This run uses the IHP SG13G2 PDK with a modified .lib file. The gates' delay, capacitance and power values were changed, so the results differ from those of the original IHP SG13G2. The other PDK files (.lef, .gds, wire RC) are unchanged.

## src/rtl/adder_share_arbiter.sv

```systemverilog
// adder_share_arbiter
//   Shares a single adder_8_bits instance between two clients. One client is
//   granted at a time. Its operands are registered into the adder, and the
//   registered sum/overflow comes back tagged with the client id.
//
//   Ports:
//     clk, rst            rising-edge clock, async active-high reset
//     req0/a0/b0, gnt0    client 0 request (level), operands, grant pulse
//     req1/a1/b1, gnt1    client 1 request (level), operands, grant pulse
//     res_valid           one-cycle result strobe
//     res_id              owner of the result (valid from the grant cycle)
//     res_sum, res_ovf    registered sum and two's-complement overflow
//
//   Operand bit numbering is [1:8], where bit 1 is the MSB.
//
//   Build option: ADDER_ARB_FIXED_PRIO_EN
//     Defined:   client 0 always wins contention.
//     Undefined: round-robin arbitration using the last-winner pointer.

module adder_8_bits (
  output logic [1:8] sum,
  output logic       ovf,
  input  logic [1:8] x,
  input  logic [1:8] y
);
  assign sum = x + y;
  // Signed overflow: the operands share a sign, but the result sign differs.
  assign ovf = (x[1] == y[1]) && (sum[1] != x[1]);
endmodule

module adder_share_arbiter (
  input  logic       clk,
  input  logic       rst,
  input  logic       req0,
  input  logic [1:8] a0,
  input  logic [1:8] b0,
  output logic       gnt0,
  input  logic       req1,
  input  logic [1:8] a1,
  input  logic [1:8] b1,
  output logic       gnt1,
  output logic       res_valid,
  output logic       res_id,
  output logic [1:8] res_sum,
  output logic       res_ovf
);
  localparam logic IDLE = 1'b0;
  localparam logic EXEC = 1'b1;

  logic       state;
  logic       win;
  logic [1:8] opa, opb;
  logic [1:8] add_sum;
  logic       add_ovf;

  adder_8_bits u_add (
    .sum (add_sum),
    .ovf (add_ovf),
    .x   (opa),
    .y   (opb)
  );

`ifdef ADDER_ARB_FIXED_PRIO_EN
  // Client 0 wins whenever it requests. win is only used when a request is present.
  always_comb win = ~req0;
`else
  logic last;

  // Under contention the client that did not win last time is chosen.
  always_comb begin
    win = req1;
    if (req0 && req1) win = ~last;
  end

  always_ff @(posedge clk or posedge rst) begin
    if (rst)                              last <= 1'b1;
    else if (state == IDLE && (req0 || req1)) last <= win;
  end
`endif

  always_ff @(posedge clk or posedge rst) begin
    if (rst) begin
      state     <= IDLE;
      gnt0      <= 1'b0;
      gnt1      <= 1'b0;
      res_valid <= 1'b0;
      res_id    <= 1'b0;
      res_sum   <= '0;
      res_ovf   <= 1'b0;
      opa       <= '0;
      opb       <= '0;
    end else begin
      case (state)
        IDLE: begin
          res_valid <= 1'b0;
          if (req0 || req1) begin
            opa    <= win ? a1 : a0;
            opb    <= win ? b1 : b0;
            gnt0   <= ~win;
            gnt1   <= win;
            res_id <= win;
            state  <= EXEC;
          end
        end
        default: begin
          // Requests are ignored here. The adder output settles from opa/opb.
          gnt0      <= 1'b0;
          gnt1      <= 1'b0;
          res_sum   <= add_sum;
          res_ovf   <= add_ovf;
          res_valid <= 1'b1;
          state     <= IDLE;
        end
      endcase
    end
  end
endmodule

```

## config.mk

```make
export PLATFORM = ihp-sg13g2
export DESIGN_NAME = adder_share_arbiter
export DESIGN_NICKNAME = d
export VERILOG_FILES = /design/src/rtl/adder_share_arbiter.sv
export SDC_FILE = /design/constraint.sdc
export NUM_CORES = 1
export LEC_CHECK = 0
export BUFFER_PORTS_ARGS = -buffer_cell sg13g2_buf_2
export CORE_ASPECT_RATIO = 0.75
export CORE_UTILIZATION = 53
export DETAILED_ROUTE_END_ITERATION = 12
export LIB_FILES = /design/modified/sg13g2_stdcell_typ_1p20V_25C.lib
export PLACE_DENSITY = 0.81
export SETUP_SLACK_MARGIN = 0.02
export SLEW_MARGIN = 10
export SYNTH_ARGS = -nofsm -noshare
export SYNTH_HDL_FRONTEND = slang
export SYNTH_SLANG_ARGS = --single-unit
```

## constraint.sdc

```tcl
create_clock -name clk -period 2.8 [get_ports clk]
set_input_delay 0.42 -clock clk [delete_from_list [all_inputs] [get_ports clk]]
set_output_delay 0.42 -clock clk [all_outputs]
set_load 0.02 [all_outputs]
```

## ihp-sg13g2_excerpts/config.mk

```make
# From ihp-sg13g2/config.mk (excerpt)
# The design's config.mk overrides what is set with ?=.
export DONT_USE_CELLS += \
sg13g2_lgcp_1 \
sg13g2_sighold \
sg13g2_slgcp_1 \
sg13g2_dfrbp_2
export IO_PLACER_V ?= Metal2
export IO_PLACER_H ?= Metal3
export CORE_MARGIN ?= 17.5
export PLACE_DENSITY ?= 0.65
export MIN_ROUTING_LAYER    ?= Metal2
export MAX_ROUTING_LAYER    ?= Metal5
```

## ihp-sg13g2_excerpts/tech.lef

```lef
# From ihp-sg13g2/lef/sg13g2_tech.lef (excerpt)
LAYER Metal1
  TYPE ROUTING ;
  DIRECTION HORIZONTAL ;
  PITCH 0.42 ;
  WIDTH 0.16 ;
END Metal1
LAYER Metal2
  TYPE ROUTING ;
  DIRECTION VERTICAL ;
  PITCH 0.48 ;
  WIDTH 0.20 ;
END Metal2
LAYER Metal3
  TYPE ROUTING ;
  DIRECTION HORIZONTAL ;
  PITCH 0.42 ;
  WIDTH 0.20 ;
END Metal3
LAYER Metal4
  TYPE ROUTING ;
  DIRECTION VERTICAL ;
  PITCH 0.48 ;
  WIDTH 0.20 ;
END Metal4
LAYER Metal5
  TYPE ROUTING ;
  DIRECTION HORIZONTAL ;
  PITCH 0.42 ;
  WIDTH 0.20 ;
END Metal5
# From ihp-sg13g2/lef/sg13g2_stdcell.lef (excerpt)
SITE CoreSite
  CLASS CORE ;
  SIZE 0.48 BY 3.78 ;
END CoreSite
```

## ihp-sg13g2_excerpts/setRC.tcl

```tcl
# From ihp-sg13g2/setRC.tcl (excerpt)
# kohm/um and pF/um, for estimates until the routed wires are extracted.
set_layer_rc -layer Metal2 -resistance 2.53519E-03 -capacitance 1.69121E-04
set_layer_rc -layer Metal3 -resistance 1.54329E-03 -capacitance 1.82832E-04
set_layer_rc -layer Metal4 -resistance 6.31424E-04 -capacitance 1.66454E-04
set_layer_rc -layer Metal5 -resistance 6.84051E-04 -capacitance 8.57431E-05
set_wire_rc -signal -resistance 2.07259E-03 -capacitance 1.73072E-04
set_wire_rc -clock -resistance 2.48603E-03 -capacitance 1.44812E-04
```

## ihp-sg13g2_excerpts/modified/cells.lib

```liberty
/* Modified .lib (not the original IHP SG13G2 values) */
/* An excerpt, not the whole library; the values are the modified ones that the flow read. It holds,
   for a selection of cell families, the type with the most instances after synthesis of the first
   run. It also covers part of the worst setup path after synthesis of the first run. Delay tables
   are given for some arcs of that path, cut to the rows and columns near its slews and loads. The
   other tables are samples, cut to their first index points. Other cells, attributes and tables are
   omitted. */
/* /design/modified/sg13g2_stdcell_typ_1p20V_25C.lib (modified) */
library (sg13g2_stdcell_typ_1p20V_25C) {
  delay_model : table_lookup;
  capacitive_load_unit (1,pf);
  leakage_power_unit : "1pW";
  time_unit : "1ns";
  voltage_unit : "1V";
  nom_voltage : 1.2;
  power_lut_template (POWER_7x7ds1) {
    variable_1 : input_transition_time;
    variable_2 : total_output_net_capacitance;
  }
  lu_table_template (TIMING_DELAY_7x7ds1) {
    variable_1 : input_net_transition;
    variable_2 : total_output_net_capacitance;
  }
  power_lut_template (passive_POWER_7x1ds1) {
    variable_1 : input_transition_time;
  }
  cell (sg13g2_a21o_1) {
    area : 12.7008;
    cell_leakage_power : 166.211;
    pin (X) {
      direction : "output";
      function : "((A1*A2)+B1)";
      max_capacitance : 0.3;
      timing () {
        related_pin : "A1";
        timing_sense : positive_unate;
        timing_type : combinational;
        cell_rise (TIMING_DELAY_7x7ds1) {
          index_1 ("0.0186, 0.0966, 0.174");
          index_2 ("0.001, 0.0234");
          values ( \
            "0.0726918, 0.136314", \
            "0.104979, 0.168713", \
            "0.12786, 0.192605" \
          );
        }
      }
    }
    pin (A1) {
      direction : "input";
      capacitance : 0.00195666;
    }
    pin (A2) {
      direction : "input";
      capacitance : 0.00202128;
    }
    pin (B1) {
      direction : "input";
      capacitance : 0.00189477;
    }
  }
  cell (sg13g2_and2_1) {
    area : 9.072;
    cell_leakage_power : 93.5748;
    pin (X) {
      direction : "output";
      function : "(A*B)";
      max_capacitance : 0.3;
      timing () {
        related_pin : "A";
        timing_sense : positive_unate;
        timing_type : combinational;
        cell_rise (TIMING_DELAY_7x7ds1) {
          index_1 ("0.0186, 0.0966, 0.174");
          index_2 ("0.001, 0.0234, 0.039");
          values ( \
            "0.0623196, 0.126977, 0.168058", \
            "0.092578, 0.15815, 0.19916", \
            "0.112434, 0.178783, 0.220005" \
          );
        }
      }
    }
    pin (A) {
      direction : "input";
      capacitance : 0.00195777;
    }
    pin (B) {
      direction : "input";
      capacitance : 0.00195281;
    }
  }
  cell (sg13g2_buf_2) {
    area : 9.072;
    pin (X) {
      direction : "output";
      function : "A";
      max_capacitance : 0.6;
      timing () {
        related_pin : "A";
        timing_sense : positive_unate;
        timing_type : combinational;
        cell_rise (TIMING_DELAY_7x7ds1) {
          index_1 ("0.0186, 0.0966");
          index_2 ("0.001, 0.0468");
          values ( \
            "0.0891486, 0.200661", \
            "0.148678, 0.26191" \
          );
        }
      }
    }
    pin (A) {
      direction : "input";
      capacitance : 0.00269784;
    }
  }
  cell (sg13g2_buf_4) {
    area : 14.5152;
    cell_leakage_power : 246.268;
    pin (X) {
      direction : "output";
      function : "A";
      max_capacitance : 1.2;
      timing () {
        related_pin : "A";
        timing_sense : positive_unate;
        timing_type : combinational;
        cell_rise (TIMING_DELAY_7x7ds1) {
          index_1 ("0.0186, 0.0966");
          index_2 ("0.001, 0.0936, 0.156");
          values ( \
            "0.112672, 0.23289, 0.302885", \
            "0.178974, 0.301073, 0.370704" \
          );
        }
      }
    }
    pin (A) {
      direction : "input";
      capacitance : 0.00381321;
    }
  }
  cell (sg13g2_dfrbpq_1) {
    area : 48.9888;
    cell_leakage_power : 408.413;
    pin (Q) {
      direction : "output";
      function : "IQ";
      max_capacitance : 0.3;
      timing () {
        related_pin : "CLK";
        timing_sense : non_unate;
        timing_type : rising_edge;
        cell_rise (TIMING_DELAY_7x7ds1) {
          index_1 ("0.0186, 0.0966");
          index_2 ("0.001, 0.0234, 0.039");
          values ( \
            "0.198516, 0.281376, 0.336387", \
            "0.246231, 0.329822, 0.38498" \
          );
        }
      }
    }
    pin (CLK) {
      direction : "input";
      capacitance : 0.00249271;
      internal_power () {
        rise_power (passive_POWER_7x1ds1) {
          index_1 ("0.0186, 0.0966, 0.174");
          values ( \
            "0.0107154, 0.0103407, 0.0103663" \
          );
        }
      }
    }
    pin (D) {
      direction : "input";
      capacitance : 0.00127766;
    }
    pin (RESET_B) {
      direction : "input";
      capacitance : 0.00457799;
    }
    ff (IQ,IQN) {
      clear : "RESET_B'";
      clocked_on : "CLK";
      next_state : "D";
    }
  }
  cell (sg13g2_inv_1) {
    area : 5.4432;
    cell_leakage_power : 54.1828;
    pin (Y) {
      direction : "output";
      function : "!(A)";
      max_capacitance : 0.3;
      timing () {
        related_pin : "A";
        timing_sense : negative_unate;
        timing_type : combinational;
        cell_rise (TIMING_DELAY_7x7ds1) {
          index_1 ("0.0186, 0.0966, 0.174");
          index_2 ("0.001, 0.0234, 0.039");
          values ( \
            "0.0191252, 0.0789541, 0.119167", \
            "0.0370451, 0.118462, 0.160278", \
            "0.0459971, 0.149758, 0.19645" \
          );
        }
      }
    }
    pin (A) {
      direction : "input";
      capacitance : 0.00232263;
    }
  }
  cell (sg13g2_mux2_1) {
    area : 18.144;
    cell_leakage_power : 165.047;
    pin (X) {
      direction : "output";
      function : "(!S*A0)+(S*A1)";
      max_capacitance : 0.3;
      internal_power () {
        related_pin : "S";
        rise_power (POWER_7x7ds1) {
          index_1 ("0.0186, 0.0966");
          index_2 ("0.001, 0.0234");
          values ( \
            "0.011709, 0.0122", \
            "0.0115912, 0.0120573" \
          );
        }
      }
    }
    pin (A0) {
      direction : "input";
      capacitance : 0.00305861;
    }
    pin (A1) {
      direction : "input";
      capacitance : 0.00317307;
    }
    pin (S) {
      direction : "input";
      capacitance : 0.00555534;
    }
  }
  cell (sg13g2_mux2_2) {
    area : 19.9584;
    pin (X) {
      direction : "output";
      function : "(!S*A0)+(S*A1)";
      max_capacitance : 0.6;
      timing () {
        related_pin : "A1";
        timing_sense : positive_unate;
        timing_type : combinational;
        cell_fall (TIMING_DELAY_7x7ds1) {
          index_1 ("0.0186, 0.0966, 0.174");
          index_2 ("0.001, 0.0468");
          values ( \
            "0.149884, 0.263181", \
            "0.192384, 0.306127", \
            "0.227862, 0.344201" \
          );
        }
      }
    }
    pin (A0) {
      direction : "input";
      capacitance : 0.00304929;
    }
    pin (A1) {
      direction : "input";
      capacitance : 0.0031628;
    }
    pin (S) {
      direction : "input";
      capacitance : 0.0055464;
    }
  }
  cell (sg13g2_nand2_1) {
    area : 7.2576;
    cell_leakage_power : 75.5584;
    pin (Y) {
      direction : "output";
      function : "!(A*B)";
      max_capacitance : 0.3;
    }
    pin (A) {
      direction : "input";
      capacitance : 0.00265506;
    }
    pin (B) {
      direction : "input";
      capacitance : 0.00273987;
    }
  }
  cell (sg13g2_nand2b_1) {
    area : 9.072;
    pin (Y) {
      direction : "output";
      function : "!(!A_N*B)";
      max_capacitance : 0.3;
      timing () {
        related_pin : "B";
        timing_sense : negative_unate;
        timing_type : combinational;
        cell_fall (TIMING_DELAY_7x7ds1) {
          index_1 ("0.0186, 0.0966, 0.174");
          index_2 ("0.001, 0.0234, 0.039");
          values ( \
            "0.0416409, 0.145757, 0.216108", \
            "0.067286, 0.184763, 0.256132", \
            "0.0829685, 0.218714, 0.293639" \
          );
        }
      }
    }
    pin (A_N) {
      direction : "input";
      capacitance : 0.00206281;
    }
    pin (B) {
      direction : "input";
      capacitance : 0.00278334;
    }
  }
  cell (sg13g2_nor2_1) {
    area : 7.2576;
    cell_leakage_power : 54.7295;
    pin (Y) {
      direction : "output";
      function : "!(A+B)";
      max_capacitance : 0.3;
      timing () {
        related_pin : "A";
        timing_sense : negative_unate;
        timing_type : combinational;
        cell_rise (TIMING_DELAY_7x7ds1) {
          index_1 ("0.0186, 0.0966, 0.174");
          index_2 ("0.001, 0.0234");
          values ( \
            "0.0524349, 0.216146", \
            "0.0820133, 0.25505", \
            "0.098085, 0.288995" \
          );
        }
      }
    }
    pin (A) {
      direction : "input";
      capacitance : 0.00218929;
    }
    pin (B) {
      direction : "input";
      capacitance : 0.00210172;
    }
  }
  cell (sg13g2_o21ai_1) {
    area : 9.072;
    cell_leakage_power : 113.976;
    pin (Y) {
      direction : "output";
      function : "!((A1+A2)*B1)";
      max_capacitance : 0.3;
      timing () {
        related_pin : "A1";
        timing_sense : negative_unate;
        timing_type : combinational;
        cell_rise (TIMING_DELAY_7x7ds1) {
          index_1 ("0.0186, 0.0966, 0.174");
          index_2 ("0.001, 0.0234, 0.039");
          values ( \
            "0.062831, 0.210209, 0.311125", \
            "0.0896274, 0.24067, 0.341852", \
            "0.107051, 0.266739, 0.368291" \
          );
        }
      }
    }
    pin (A1) {
      direction : "input";
      capacitance : 0.00293325;
    }
    pin (A2) {
      direction : "input";
      capacitance : 0.00290632;
    }
    pin (B1) {
      direction : "input";
      capacitance : 0.00279238;
    }
  }
  cell (sg13g2_or4_1) {
    area : 14.5152;
    cell_leakage_power : 177.476;
    pin (X) {
      direction : "output";
      function : "(A+B+C+D)";
      max_capacitance : 0.3;
      timing () {
        related_pin : "A";
        timing_sense : positive_unate;
        timing_type : combinational;
        cell_rise (TIMING_DELAY_7x7ds1) {
          index_1 ("0.0186, 0.0966, 0.174");
          index_2 ("0.001, 0.0234, 0.039");
          values ( \
            "0.109431, 0.222249, 0.293829", \
            "0.179221, 0.291791, 0.363395", \
            "0.227446, 0.342018, 0.413361" \
          );
        }
      }
    }
    pin (A) {
      direction : "input";
      capacitance : 0.00289839;
    }
    pin (B) {
      direction : "input";
      capacitance : 0.00279681;
    }
    pin (C) {
      direction : "input";
      capacitance : 0.00276012;
    }
    pin (D) {
      direction : "input";
      capacitance : 0.00266816;
    }
  }
  cell (sg13g2_xor2_1) {
    area : 14.5152;
    cell_leakage_power : 182.969;
    pin (X) {
      direction : "output";
      function : "(A^B)";
      max_capacitance : 0.3;
      timing () {
        related_pin : "A";
        timing_sense : non_unate;
        timing_type : combinational;
        cell_rise (TIMING_DELAY_7x7ds1) {
          index_1 ("0.0186, 0.0966, 0.174");
          index_2 ("0.001, 0.0234");
          values ( \
            "0.0757568, 0.24596", \
            "0.112668, 0.288659", \
            "0.135257, 0.324603" \
          );
        }
      }
      internal_power () {
        related_pin : "B";
        rise_power (POWER_7x7ds1) {
          index_1 ("0.0186, 0.0966, 0.174");
          index_2 ("0.001, 0.0234, 0.039");
          values ( \
            "0.0115034, 0.0108256, 0.0104752", \
            "0.0103753, 0.0102854, 0.010059", \
            "0.0101233, 0.0101576, 0.00999144" \
          );
        }
      }
    }
    pin (A) {
      direction : "input";
      capacitance : 0.00505584;
    }
    pin (B) {
      direction : "input";
      capacitance : 0.00451934;
    }
  }
}
```

# results with the modified .lib
# Cells and area after synthesis of the first run, for the excerpt's cell types
synth_cell_usage:
  columns: ["lib_cell", "count", "area_um2"]
  rows:
  - ["dfrbpq_1", 31, 1518.7]
  - ["mux2_1", 31, 562.5]
  - ["nand2_1", 10, 72.6]
  - ["nor2_1", 10, 72.6]
  - ["o21ai_1", 9, 81.6]
  - ["xor2_1", 7, 101.6]
  - ["a21o_1", 6, 76.2]
  - ["inv_1", 5, 27.2]
  - ["buf_4", 4, 58.1]
  - ["nand2b_1", 3, 27.2]
  - ["or4_1", 2, 29.0]
  - ["and2_1", 2, 18.1]
  - ["mux2_2", 1, 20.0]
  - ["buf_2", 1, 9.1]
  - ["other types (16)", 37, 419.0]
  - ["total", 159, 3093.4]

# Worst setup path after synthesis of the first run, arc by arc
# Ideal clock, no wire load.
synth_path_start:
  kind: "input port to flip-flop"
  input_arrival_ns: 0.4200
synth_path_arcs:
  columns: ["lib_cell", "pins", "edge_in_out", "input_slew_ns", "fanout", "load_cap_pF", "cell_delay_ns"]
  rows:
  - ["nand2b_1", "B -> Y", "rise -> fall", 0.0000, 2, 0.0048, 0.0527]
  - ["nand2_1", "B -> Y", "fall -> rise", 0.0478, 1, 0.0040, 0.0500]
  - ["buf_4", "A -> X", "rise -> rise", 0.0388, 8, 0.0420, 0.1833]
  - ["buf_2", "A -> X", "rise -> rise", 0.0932, 10, 0.0452, 0.2552]
  - ["mux2_1", "S -> X", "rise -> fall", 0.1613, 1, 0.0031, 0.2509]
  - ["mux2_2", "A1 -> X", "fall -> fall", 0.0450, 1, 0.0013, 0.1650]
synth_capture:
  arrival_time_ns: 1.3771
  t_required_ns: 2.6394
  setup_slack_ns: 1.2622

# results with the modified .lib
==> results of run 1 <==
==> worst paths after layout <==
| path | depth (start not counted) | slack, ns | startpoint | endpoint |
|---|---|---|---|---|
| setup reg to reg | 5 | 1.18 | state$_DFF_PP0_ | res_ovf$_DFFE_PP0P_ |
| max in group asynchronous | 3 | 1.90 | rst | opa[2]$_DFFE_PP0P_ |
| hold / removal | 3 | 0.27 | a1[1] | opa[1]$_DFFE_PP0P_ |
| setup / recovery | 5 | 1.18 | state$_DFF_PP0_ | res_ovf$_DFFE_PP0P_ |
| min in group asynchronous | 2 | 0.42 | rst | opa[8]$_DFFE_PP0P_ |
| hold reg to reg | 1 | 0.37 | res_id$_DFFE_PP0P_ | res_id$_DFFE_PP0P_ |
==> placed cells by master, fill, tap and decap left out, types with 2 or more instances in the layout <==
cell type  netlist  layout
nor3_1           4       4
buf_2            1      49
inv_1            5       5
o21ai_1          9       9
nand3_1          2       2
mux2_1          31      31
dfrbpq_1        31      31
nor2_1          10      10
a21oi_1          6       6
buf_4            4       9
xnor2_1          6       6
buf_1            0      11
xor2_1           7       7
nand2_1         10      10
a21o_1           6       6
a221oi_1         2       2
and2_1           2       2
a22oi_1          4       4
nand2b_1         3       3
or4_1            2       2
nand4_1          4       4
==> flip-flops by register name, summed over array words and instances (netlist names) <==
name and count:
res_ovf 1, gnt0 1, opa 8, state 1
res_id 1, res_sum 8, last 1, opb 8
res_valid 1, gnt1 1
==> routing by layer <==
| metal | vias up | track usage (%) | wire [um] |
|---|---|---|---|
| Metal1 | 717 | - | - |
| Metal2 | 584 | 16.6 | 2850 |
| Metal3 | 50 | 10.4 | 2520 |
| Metal4 | 0 | 0.336 | 297 |
| Metal5 | - | 0 | 0 |
==> layout make-up <==
class	count	area, sq um	area share [%]
repair buffers	59	515	14.0
inverters	6	34.5	0.936
multi-input cells	117	1470	40.0
clock buffers	10	140	3.79
flip-flops and latches	31	1520	41.3
==> cell families (layout without fill, tap and decap cells) <==
kind of cell | count (synthesis) | in the layout | share of synthesized area [%]
buf+inv | 11 | 75 | 3.28
simple gates | 45 | 45 | 13.5
compound gates | 27 | 27 | 9.20
flops | 31 | 31 | 49.1
mux | 32 | 32 | 18.8
xor+xnor | 13 | 13 | 6.10
==> power by group through the flow <==
| stage | clock (mW) | combinational (mW) | sequential [mW] |
|---|---|---|---|
| after floorplan | 0 | 0.301 | 0.829 |
| after detailed placement | 0 | 0.450 | 0.810 |
| after global routing | 0.259 | 0.485 | 0.812 |
| after CTS | 0.240 | 0.452 | 0.800 |
| after global placement | 0 | 0.438 | 0.805 |
| final | 0.234 | 0.447 | 0.798 |
==> stage by stage <==
| stage | hold WS (ns) | setup WS (ns) | cells |
|---|---|---|---|
| final | 0.270 | 1.18 | 223 |
| after global routing | 0.247 | 1.03 | 223 |
| after CTS | 0.255 | 1.14 | 223 |
| after detailed placement | 0.347 | 0.940 | 213 |
| after global placement | 0.344 | 1.05 | 213 |
| after floorplan | 0.251 | 1.26 | 159 |
==> worst max-delay path, delay by kind of cell (launching register included) <==
kind / cells / cell delay, ns
DFF: 1 / 0.32
buffers and inverters: 2 / 0.63
and+or+nand+nor: 3 / 0.52
==> impl_metrics.toml, run 1 <==
[outcome]
run_status = "complete, no violations"

[pwr]
power_frac_comb_pct = 30.2
ir_worst_vdd_uv = 3320
switching_power_total_mw = 0.343
total_design_power_mw = 1.48
power.static_leakage_nw = 146
power.internal_mw = 1.14
netSwitchingFraction_pct = 23.2
power_per_cell_area_nw_per_um2 = 402
reg_power_share_pct = 54.0
clockPowerShare_pct = 15.8

[sta]
grt_setup_unrepaired = "false"
max_slew.worst_pin.slew_ns = 0.385
timing_hold_violations_final = 0
relative_slew_margins_pct = 84.6
max_clock_freq_mhz = 616
totalNegativeSetupSlack_ns = 0
setup_viol = 0
fin_crit_ns = 1.62
layout_worst_path_cycle_share_pct = 58.0
drv_fanout = 0
fin_skew_ns = 0.00937
report.final.slew_viol_count = 0

[clock_tree]
cts_resized = 0
clkSinkCount = 31
clock_edge_transition_at_the_registers_on_the_reported_setup_and_hold_paths_ns = 0.06
cts-buffers-inserted = 9
clockRootBuffer = "buf_4"
h-tree-depth = 3
tritoncts_clock_tree = "done"
post_cts_hold_buffer_count = 0
worstSkewPairLatency_ns = 0.39
ctsLongestPathBuffers = 2
post_cts_repair_setup_buffers = 0

[yosys]
synth.cell_area_sq_um = 3090
avgSynthCellArea_sq_um = 19.5
netlist.area_leader.share_pct = 49.1
post_synthesis_instance_total = 159
post_synthesis_register_bit_count = 31
synth.lib_cells_used.distinct = 30
netlist.top_cell.by_area = "dfrbpq_1"
post_synth_main_area_contributors = "dfrbpq_1 (49%), mux2_1 (18%), xor2_1 (3.3%), xnor2_1 (2.8%), o21ai_1 (2.6%)"
synthTopCellsByCount = "dfrbpq_1 (31), mux2_1 (31), nand2_1 (10), nor2_1 (10), o21ai_1 (9)"
yosysWarnings = 1
synthesis.nets = 195
synth_sequential_area_ratio_pct = 49.1
synth_top_flop_cell = "dfrbpq_1"

[layout]
area_growth_syn_to_layout_pct = 19.0
fill_cells = 279
layout.core_utilization_pct = 65.2
final_nets = 260
finalInstanceArea_sq_um = 3680
final_layout_size_suffix_gt1_share_pct = 28.7
antennaDiodeCount = 0

[placed_design]
finalWeightedCongestion = 0.547
detailed_place.area_sq_um = 3540
portBuffers = 48
dp_hpwl_um = 4560

[setup_path]
critical_path.most_common_cell = "buf_1"
cp.arrival_ns = 1.87
timing_worst_setup_path_type = "reg2reg"
setup.worst_path.start_class = "register"
cp_slowest_stage_delay_ns = 0.33
slowest_cell_on_the_critical_path = "buf_1"
path_max_fanout = 8
crit_required_ns = 3.04
cells_traversed_along_the_worst_timing_path = "buf_1 -> buf_1 -> nand4_1 -> or3_2 -> nand3_1"
endpoint_kind = "register"

[drt]
detail_route.wl_per_cell_um = 25.4
detailedRoute.firstPassIterationCount = 4
viasPerCell = 6.06
drcViolationCount = 0
totalWireLength_um = 5660
drt.antenna.violating_nets = 0
dr.first_iter.drc_count = 64
detailroute.via_count = 1351

[grt]
grt_use_total_pct = 6.63
grt_antenna_before_repair = 0
number_of_global_route_vias_before_repair = 1440
grt_start_max_net_pins = 9
grt_overflow_total = 0
grt_pass1_wl_um = 9040

[floorplanning]
io_pins = 49
dieHeight_um = 101
tap_cells = 0
dieWidth_um = 123
placementRows = 17
floorplan.die_area_sq_um = 12500
core_sq_um = 5640
floorplan.initialDensity_pct = 54.8

[flow_run]
max_cap_violations = 0

[worst_hold_path]
hold_class = "in2reg"
(Power assumes the default switching activity.)
==> inputs of run 2 (changes only) <==
--- a/config.mk
+++ b/config.mk
@@ -7,10 +7,10 @@
 export LEC_CHECK = 0
 export BUFFER_PORTS_ARGS = -buffer_cell sg13g2_buf_2
 export CORE_ASPECT_RATIO = 0.75
-export CORE_UTILIZATION = 53
+export CORE_UTILIZATION = 48
 export DETAILED_ROUTE_END_ITERATION = 12
 export LIB_FILES = /design/modified/sg13g2_stdcell_typ_1p20V_25C.lib
-export PLACE_DENSITY = 0.81
+export PLACE_DENSITY = 0.77
 export SETUP_SLACK_MARGIN = 0.02
 export SLEW_MARGIN = 10
 export SYNTH_ARGS = -nofsm -noshare
==> constraint.sdc (replaced) <==
create_clock -name clk -period 1.36 [get_ports clk]
set_input_delay 0.204 -clock clk [delete_from_list [all_inputs] [get_ports clk]]
set_output_delay 0.204 -clock clk [all_outputs]
set_load 0.02 [all_outputs]
# results with the modified .lib
==> impl_metrics.toml, run 2 (synthesis gave the netlist of run 1 again) <==
[outcome]
run_status = "complete, but fails checks"
violations_in_the_final_reports = "setup timing"

[sta]
max_slew.worst_pin.slew_ns = 0.339
final_critical_path_setup_slack_ns = -0.00982
drv_fanout = 0
fin_skew_ns = 0.00671
layout_worst_path_cycle_share_pct = 101
grt_setup_unrepaired = "true"
timing_hold_violations_final = 0
relative_slew_margins_pct = 86.5
max_clock_freq_mhz = 730
report.final.slew_viol_count = 0
setup_viol = 1
fin_crit_ns = 1.37

[layout]
area_growth_syn_to_layout_pct = 26.5
most_frequent_cells_in_the_layout = "buf_2 (55), mux2_1 (31), buf_1 (26), dfrbpq_1 (25), buf_4 (11)"
fill_cells = 337
final_layout_size_suffix_gt1_share_pct = 32.4
multi_input_area_sq_um = 1480
seq_area_sq_um = 1530
final_nets = 284
most_common_library_cell_in_the_layout_ignoring_fill_and_taps = "buf_2"
registers_with_the_most_flip_flops = "opa: 8 flops, opb: 8 flops, res_sum: 8 flops"
layout.core_utilization_pct = 62.4
antennaDiodeCount = 0

[drt]
detailroute.via_count = 1414
drcViolationCount = 0
totalWireLength_um = 5990
viasPerCell = 5.72
drt.antenna.violating_nets = 0
detail_route.wl_per_cell_um = 24.2
dr.first_iter.drc_count = 63
detailedRoute.firstPassIterationCount = 4

[pwr]
ir_worst_vdd_uv = 6840
power.static_leakage_nw = 172
netSwitchingFraction_pct = 23.3
switching_power_total_mw = 0.735
clockPowerShare_pct = 15.2
power_frac_comb_pct = 33.2
reg_power_share_pct = 51.6
power.internal_mw = 2.42
total_design_power_mw = 3.16
power_per_cell_area_nw_per_um2 = 807

[flow_run]
max_cap_violations = 0

[grt]
grt_antenna_before_repair = 0
grt_start_max_net_pins = 9
grt_pass1_wl_um = 9520
number_of_global_route_vias_before_repair = 1497
grt_overflow_total = 0
grt_use_total_pct = 6.70

[floorplanning]
placementRows = 18
io_pins = 49
core_sq_um = 6270
dieWidth_um = 128
floorplan.initialDensity_pct = 49.3
floorplan.die_area_sq_um = 13300
tap_cells = 0
dieHeight_um = 105

[setup_path]
setup.worst_path.start_class = "register"
crit_required_ns = 1.57
timing_worst_setup_path_type = "reg2reg"
endpoint_kind = "register"
cp.arrival_ns = 1.58
path_max_fanout = 3

[worst_hold_path]
hold_class = "in2reg"

[clock_tree]
tritoncts_clock_tree = "done"
ctsLongestPathBuffers = 2
h-tree-depth = 3
clockRootBuffer = "buf_4"
clkSinkCount = 31
post_cts_hold_buffer_count = 0
cts-buffers-inserted = 9
worstSkewPairLatency_ns = 0.38
clock_edge_transition_at_the_registers_on_the_reported_setup_and_hold_paths_ns = 0.06

[placed_design]
dp_hpwl_um = 4690
finalWeightedCongestion = 0.521
portBuffers = 48
==> run 2: power groups by stage <==
stage | combinational (mW) | sequential (mW) | clock (mW)
after global routing | 1.14 | 1.65 | 0.536
after detailed placement | 0.994 | 1.64 | 0
final | 1.05 | 1.63 | 0.480
after CTS | 1.02 | 1.63 | 0.490
after floorplan | 0.620 | 1.71 | 0
after global placement | 0.981 | 1.64 | 0
==> run 2: per-stage QoR <==
step	TNS, ns	hold slack (ns)	worst slack, ns	cells	instance area [sq um]
6_report	-0.00982	0.0751	-0.00982	247	3910
3_3_place_gp	-0.0131	0.341	-0.0131	228	3680
3_5_place_dp	-0.0564	0.344	-0.0367	228	3680
4_1_cts	0	0.0611	0.0240	242	3860
2_1_floorplan	0	0.251	0.0201	159	3100
5_1_grt	-0.189	0.0397	-0.0996	247	3910
==> run 2: layout make-up <==
| class | count | area share [%] |
|---|---|---|
| Sequential cell | 31 | 39.1 |
| Multi-Input combinational cell | 117 | 37.8 |
| Timing Repair Buffer | 83 | 18.7 |
| Clock buffer | 10 | 3.57 |
| Inverter | 6 | 0.881 |
==> run 2: layer usage <==
layer | up-vias | wire length [um] | global-route usage, % | share of wire [%]
Metal1 | 771 | - | - | -
Metal2 | 620 | 3090 | 15.8 | 52
Metal3 | 23 | 2790 | 11.4 | 47
Metal4 | 0 | 102 | 0.0359 | 1.7
Metal5 | - | 0 | 0 | 0
==> run 2: final timing paths <==
kind / startpoint / end / slack, ns / cells past startpoint
max in group asynchronous: rst / opa[6]$_DFFE_PP0P_ / 0.64 / 3
hold / removal: a1[1] / opa[1]$_DFFE_PP0P_ / 0.08 / 3
setup reg to reg: opa[2]$_DFFE_PP0P_ / res_ovf$_DFFE_PP0P_ / -0.01 / 5
setup / recovery: opa[2]$_DFFE_PP0P_ / res_ovf$_DFFE_PP0P_ / -0.01 / 5
hold reg to reg: res_id$_DFFE_PP0P_ / res_id$_DFFE_PP0P_ / 0.36 / 1
min in group asynchronous: rst / res_sum[8]$_DFFE_PP0P_ / 0.23 / 2
==> run 2: timing repair <==
action / CTS / global route
pin swaps: 4 / 7
setup buffers: 4 / 5
gates resized for setup: 5 / 4
endpoints found under the setup margin: 2 / 14
==> run 2: worst max-delay path, cell delays in order (launching register included) <==
cell	delay, ns
dfrbpq_2	0.25
xnor2_1	0.18
or2_1	0.23
nor4_2	0.19
or3_2	0.27
nand3_1	0.10
==> inputs of run 3 (changes only) <==
--- a/config.mk
+++ b/config.mk
@@ -5,12 +5,13 @@
 export SDC_FILE = /design/constraint.sdc
 export NUM_CORES = 1
 export LEC_CHECK = 0
+export ABC_CLOCK_PERIOD_IN_PS = 1360
 export BUFFER_PORTS_ARGS = -buffer_cell sg13g2_buf_2
-export CORE_ASPECT_RATIO = 0.75
 export CORE_UTILIZATION = 48
 export DETAILED_ROUTE_END_ITERATION = 12
 export LIB_FILES = /design/modified/sg13g2_stdcell_typ_1p20V_25C.lib
 export PLACE_DENSITY = 0.77
+export REMOVE_ABC_BUFFERS = 1
 export SETUP_SLACK_MARGIN = 0.02
 export SLEW_MARGIN = 10
 export SYNTH_ARGS = -nofsm -noshare
# results with the modified .lib
==> impl_metrics.toml, run 3 (synthesis gave the netlist of run 1 again) <==
[floorplanning]
dieWidth_um = 115
io_pins = 49
dieHeight_um = 115
tap_cells = 0
floorplan.initialDensity_pct = 51.4
placementRows = 20
core_sq_um = 6020
floorplan.die_area_sq_um = 13300

[setup_path]
r2r_slack_ns = -0.08
setup.worst_path.start_class = "register"
critical_path.reg2reg.endpoint = "res_sum[1]$_DFFE_PP0P_"
cp_slowest_stage_delay_ns = 0.29
endpoint_kind = "register"
cells_traversed_along_the_worst_timing_path = "xor2_1 -> nand2_2 -> nor4_2 -> or4_1 -> nand4_1"
reg2reg_from = "opa[4]$_DFFE_PP0P_"
path_max_fanout = 3
crit_required_ns = 1.57
worst_r2r_path_depth = 5
timing_worst_setup_path_type = "reg2reg"
slowest_cell_on_the_critical_path = "or4_1"
cp.arrival_ns = 1.64

[flow_run]
max_cap_violations = 0

[placed_design]
detailed_place.area_sq_um = 3660
placement.setup.worst_slack_ns = -0.126
dp_hpwl_um = 4830
finalWeightedCongestion = 0.509
portBuffers = 48

[grt]
grt_start_max_net_pins = 9
grt_pass1_wl_um = 9330
grt_overflow_total = 0
grt_use_total_pct = 6.35
grt_antenna_before_repair = 0
number_of_global_route_vias_before_repair = 1487

[sta]
relative_slew_margins_pct = 87.7
setup_viol = 1
timing_hold_violations_final = 0
drv_fanout = 0
layout_worst_path_cycle_share_pct = 106
totalNegativeSetupSlack_ns = -0.0766
max_slew.worst_pin.slew_ns = 0.309
grt_setup_unrepaired = "true"
final_critical_path_setup_slack_ns = -0.0766
fin_crit_ns = 1.44
max_clock_freq_mhz = 696
report.final.slew_viol_count = 0
fin_skew_ns = 0.00788

[clock_tree]
tritoncts_clock_tree = "done"
h-tree-depth = 3
clock_edge_transition_at_the_registers_on_the_reported_setup_and_hold_paths_ns = 0.06
post_cts_hold_buffer_count = 0
worstSkewPairLatency_ns = 0.38
cts-buffers-inserted = 9
clockRootBuffer = "buf_4"
ctsLongestPathBuffers = 2
clkSinkCount = 31

[layout]
final_nets = 277
registers_with_the_most_flip_flops = "opa: 8 flops, opb: 8 flops, res_sum: 8 flops"
area_growth_syn_to_layout_pct = 24.8
final_layout_size_suffix_gt1_share_pct = 30.8
most_common_library_cell_in_the_layout_ignoring_fill_and_taps = "buf_2"
finalInstanceArea_sq_um = 3860
most_frequent_cells_in_the_layout = "buf_2 (53), mux2_1 (31), dfrbpq_1 (30), buf_1 (21)"
antennaDiodeCount = 0

[drt]
drt.antenna.violating_nets = 0
detailedRoute.firstPassIterationCount = 4
detailroute.via_count = 1428
dr.first_iter.drc_count = 55
totalWireLength_um = 6080
viasPerCell = 5.95
drcViolationCount = 0
detail_route.wl_per_cell_um = 25.3

[outcome]
violations_in_the_final_reports = "setup timing"
run_status = "complete, but fails checks"

[pwr]
total_design_power_mw = 3.14
power_per_cell_area_nw_per_um2 = 813
ir_worst_vdd_uv = 5060
power.static_leakage_nw = 160

[worst_hold_path]
worst_hold_endpoint = "gnt0$_DFFE_PP0P_"
hold_depth = 3
hold_class = "in2reg"
hp-start = "req0"
-- run 3: power breakdown --
part / switching, mW / total, mW / internal (mW)
registers: 0.103 / 1.62 / 1.51
logic: 0.434 / 1.04 / 0.610
clock network: 0.200 / 0.479 / 0.279
-- run 3: through the flow --
| step | util (%) | hold WS [ns] | std cells |
|---|---|---|---|
| global placement | 60.8 | 0.340 | 227 |
| finish | 64.1 | 0.0758 | 240 |
| detailed placement | 60.8 | 0.344 | 227 |
| CTS | 63.7 | 0.0660 | 240 |
| global route | 64.1 | 0.0560 | 240 |
| floorplan | - | 0.329 | 154 |
-- run 3: worst max-delay path by stage --
stage,from,endpoint,slack (ns)
2_1_floorplan,opa[4]$_DFFE_PP0P_,res_sum[1]$_DFFE_PP0P_,0.02
3_3_place_gp,opa[2]$_DFFE_PP0P_,res_sum[1]$_DFFE_PP0P_,-0.02
3_5_place_dp,opa[2]$_DFFE_PP0P_,res_sum[1]$_DFFE_PP0P_,-0.13
4_1_cts,opb[2]$_DFFE_PP0P_,res_sum[1]$_DFFE_PP0P_,-0.04
5_1_grt,opa[4]$_DFFE_PP0P_,res_sum[1]$_DFFE_PP0P_,-0.19
6_report,opa[4]$_DFFE_PP0P_,res_sum[1]$_DFFE_PP0P_,-0.08
-- run 3: layer usage --
| layer | track usage, % | share of wire [%] | wire length, um |
|---|---|---|---|
| Metal2 | 17.4 | 58 | 3500 |
| Metal3 | 8.99 | 39 | 2350 |
| Metal4 | 0.176 | 3.6 | 221 |
| Metal5 | 0 | 0 | 0 |
-- run 3: timing repair --
item	4_1_cts	5_1_grt
resized for setup	3	7
cloned	0	0
endpoints found under the setup margin	12	16
setup buffers	3	0
pin swaps	8	3
-- run 3: layout make-up --
type                            count  area, sq um
Fill cell                         302         2160
Sequential cell                    31         1520
Multi-Input combinational cell    117         1480
Timing Repair Buffer               76          686
Clock buffer                       10          140
Inverter                            6         36.3
-- run 3: worst max-delay path: cells and delay by family (launching register included) --
| kind | cells | cell delay, ns |
|---|---|---|
| XOR/XNOR | 1 | 0.21 |
| flip-flops | 1 | 0.27 |
| AND/OR/NAND/NOR | 4 | 0.78 |
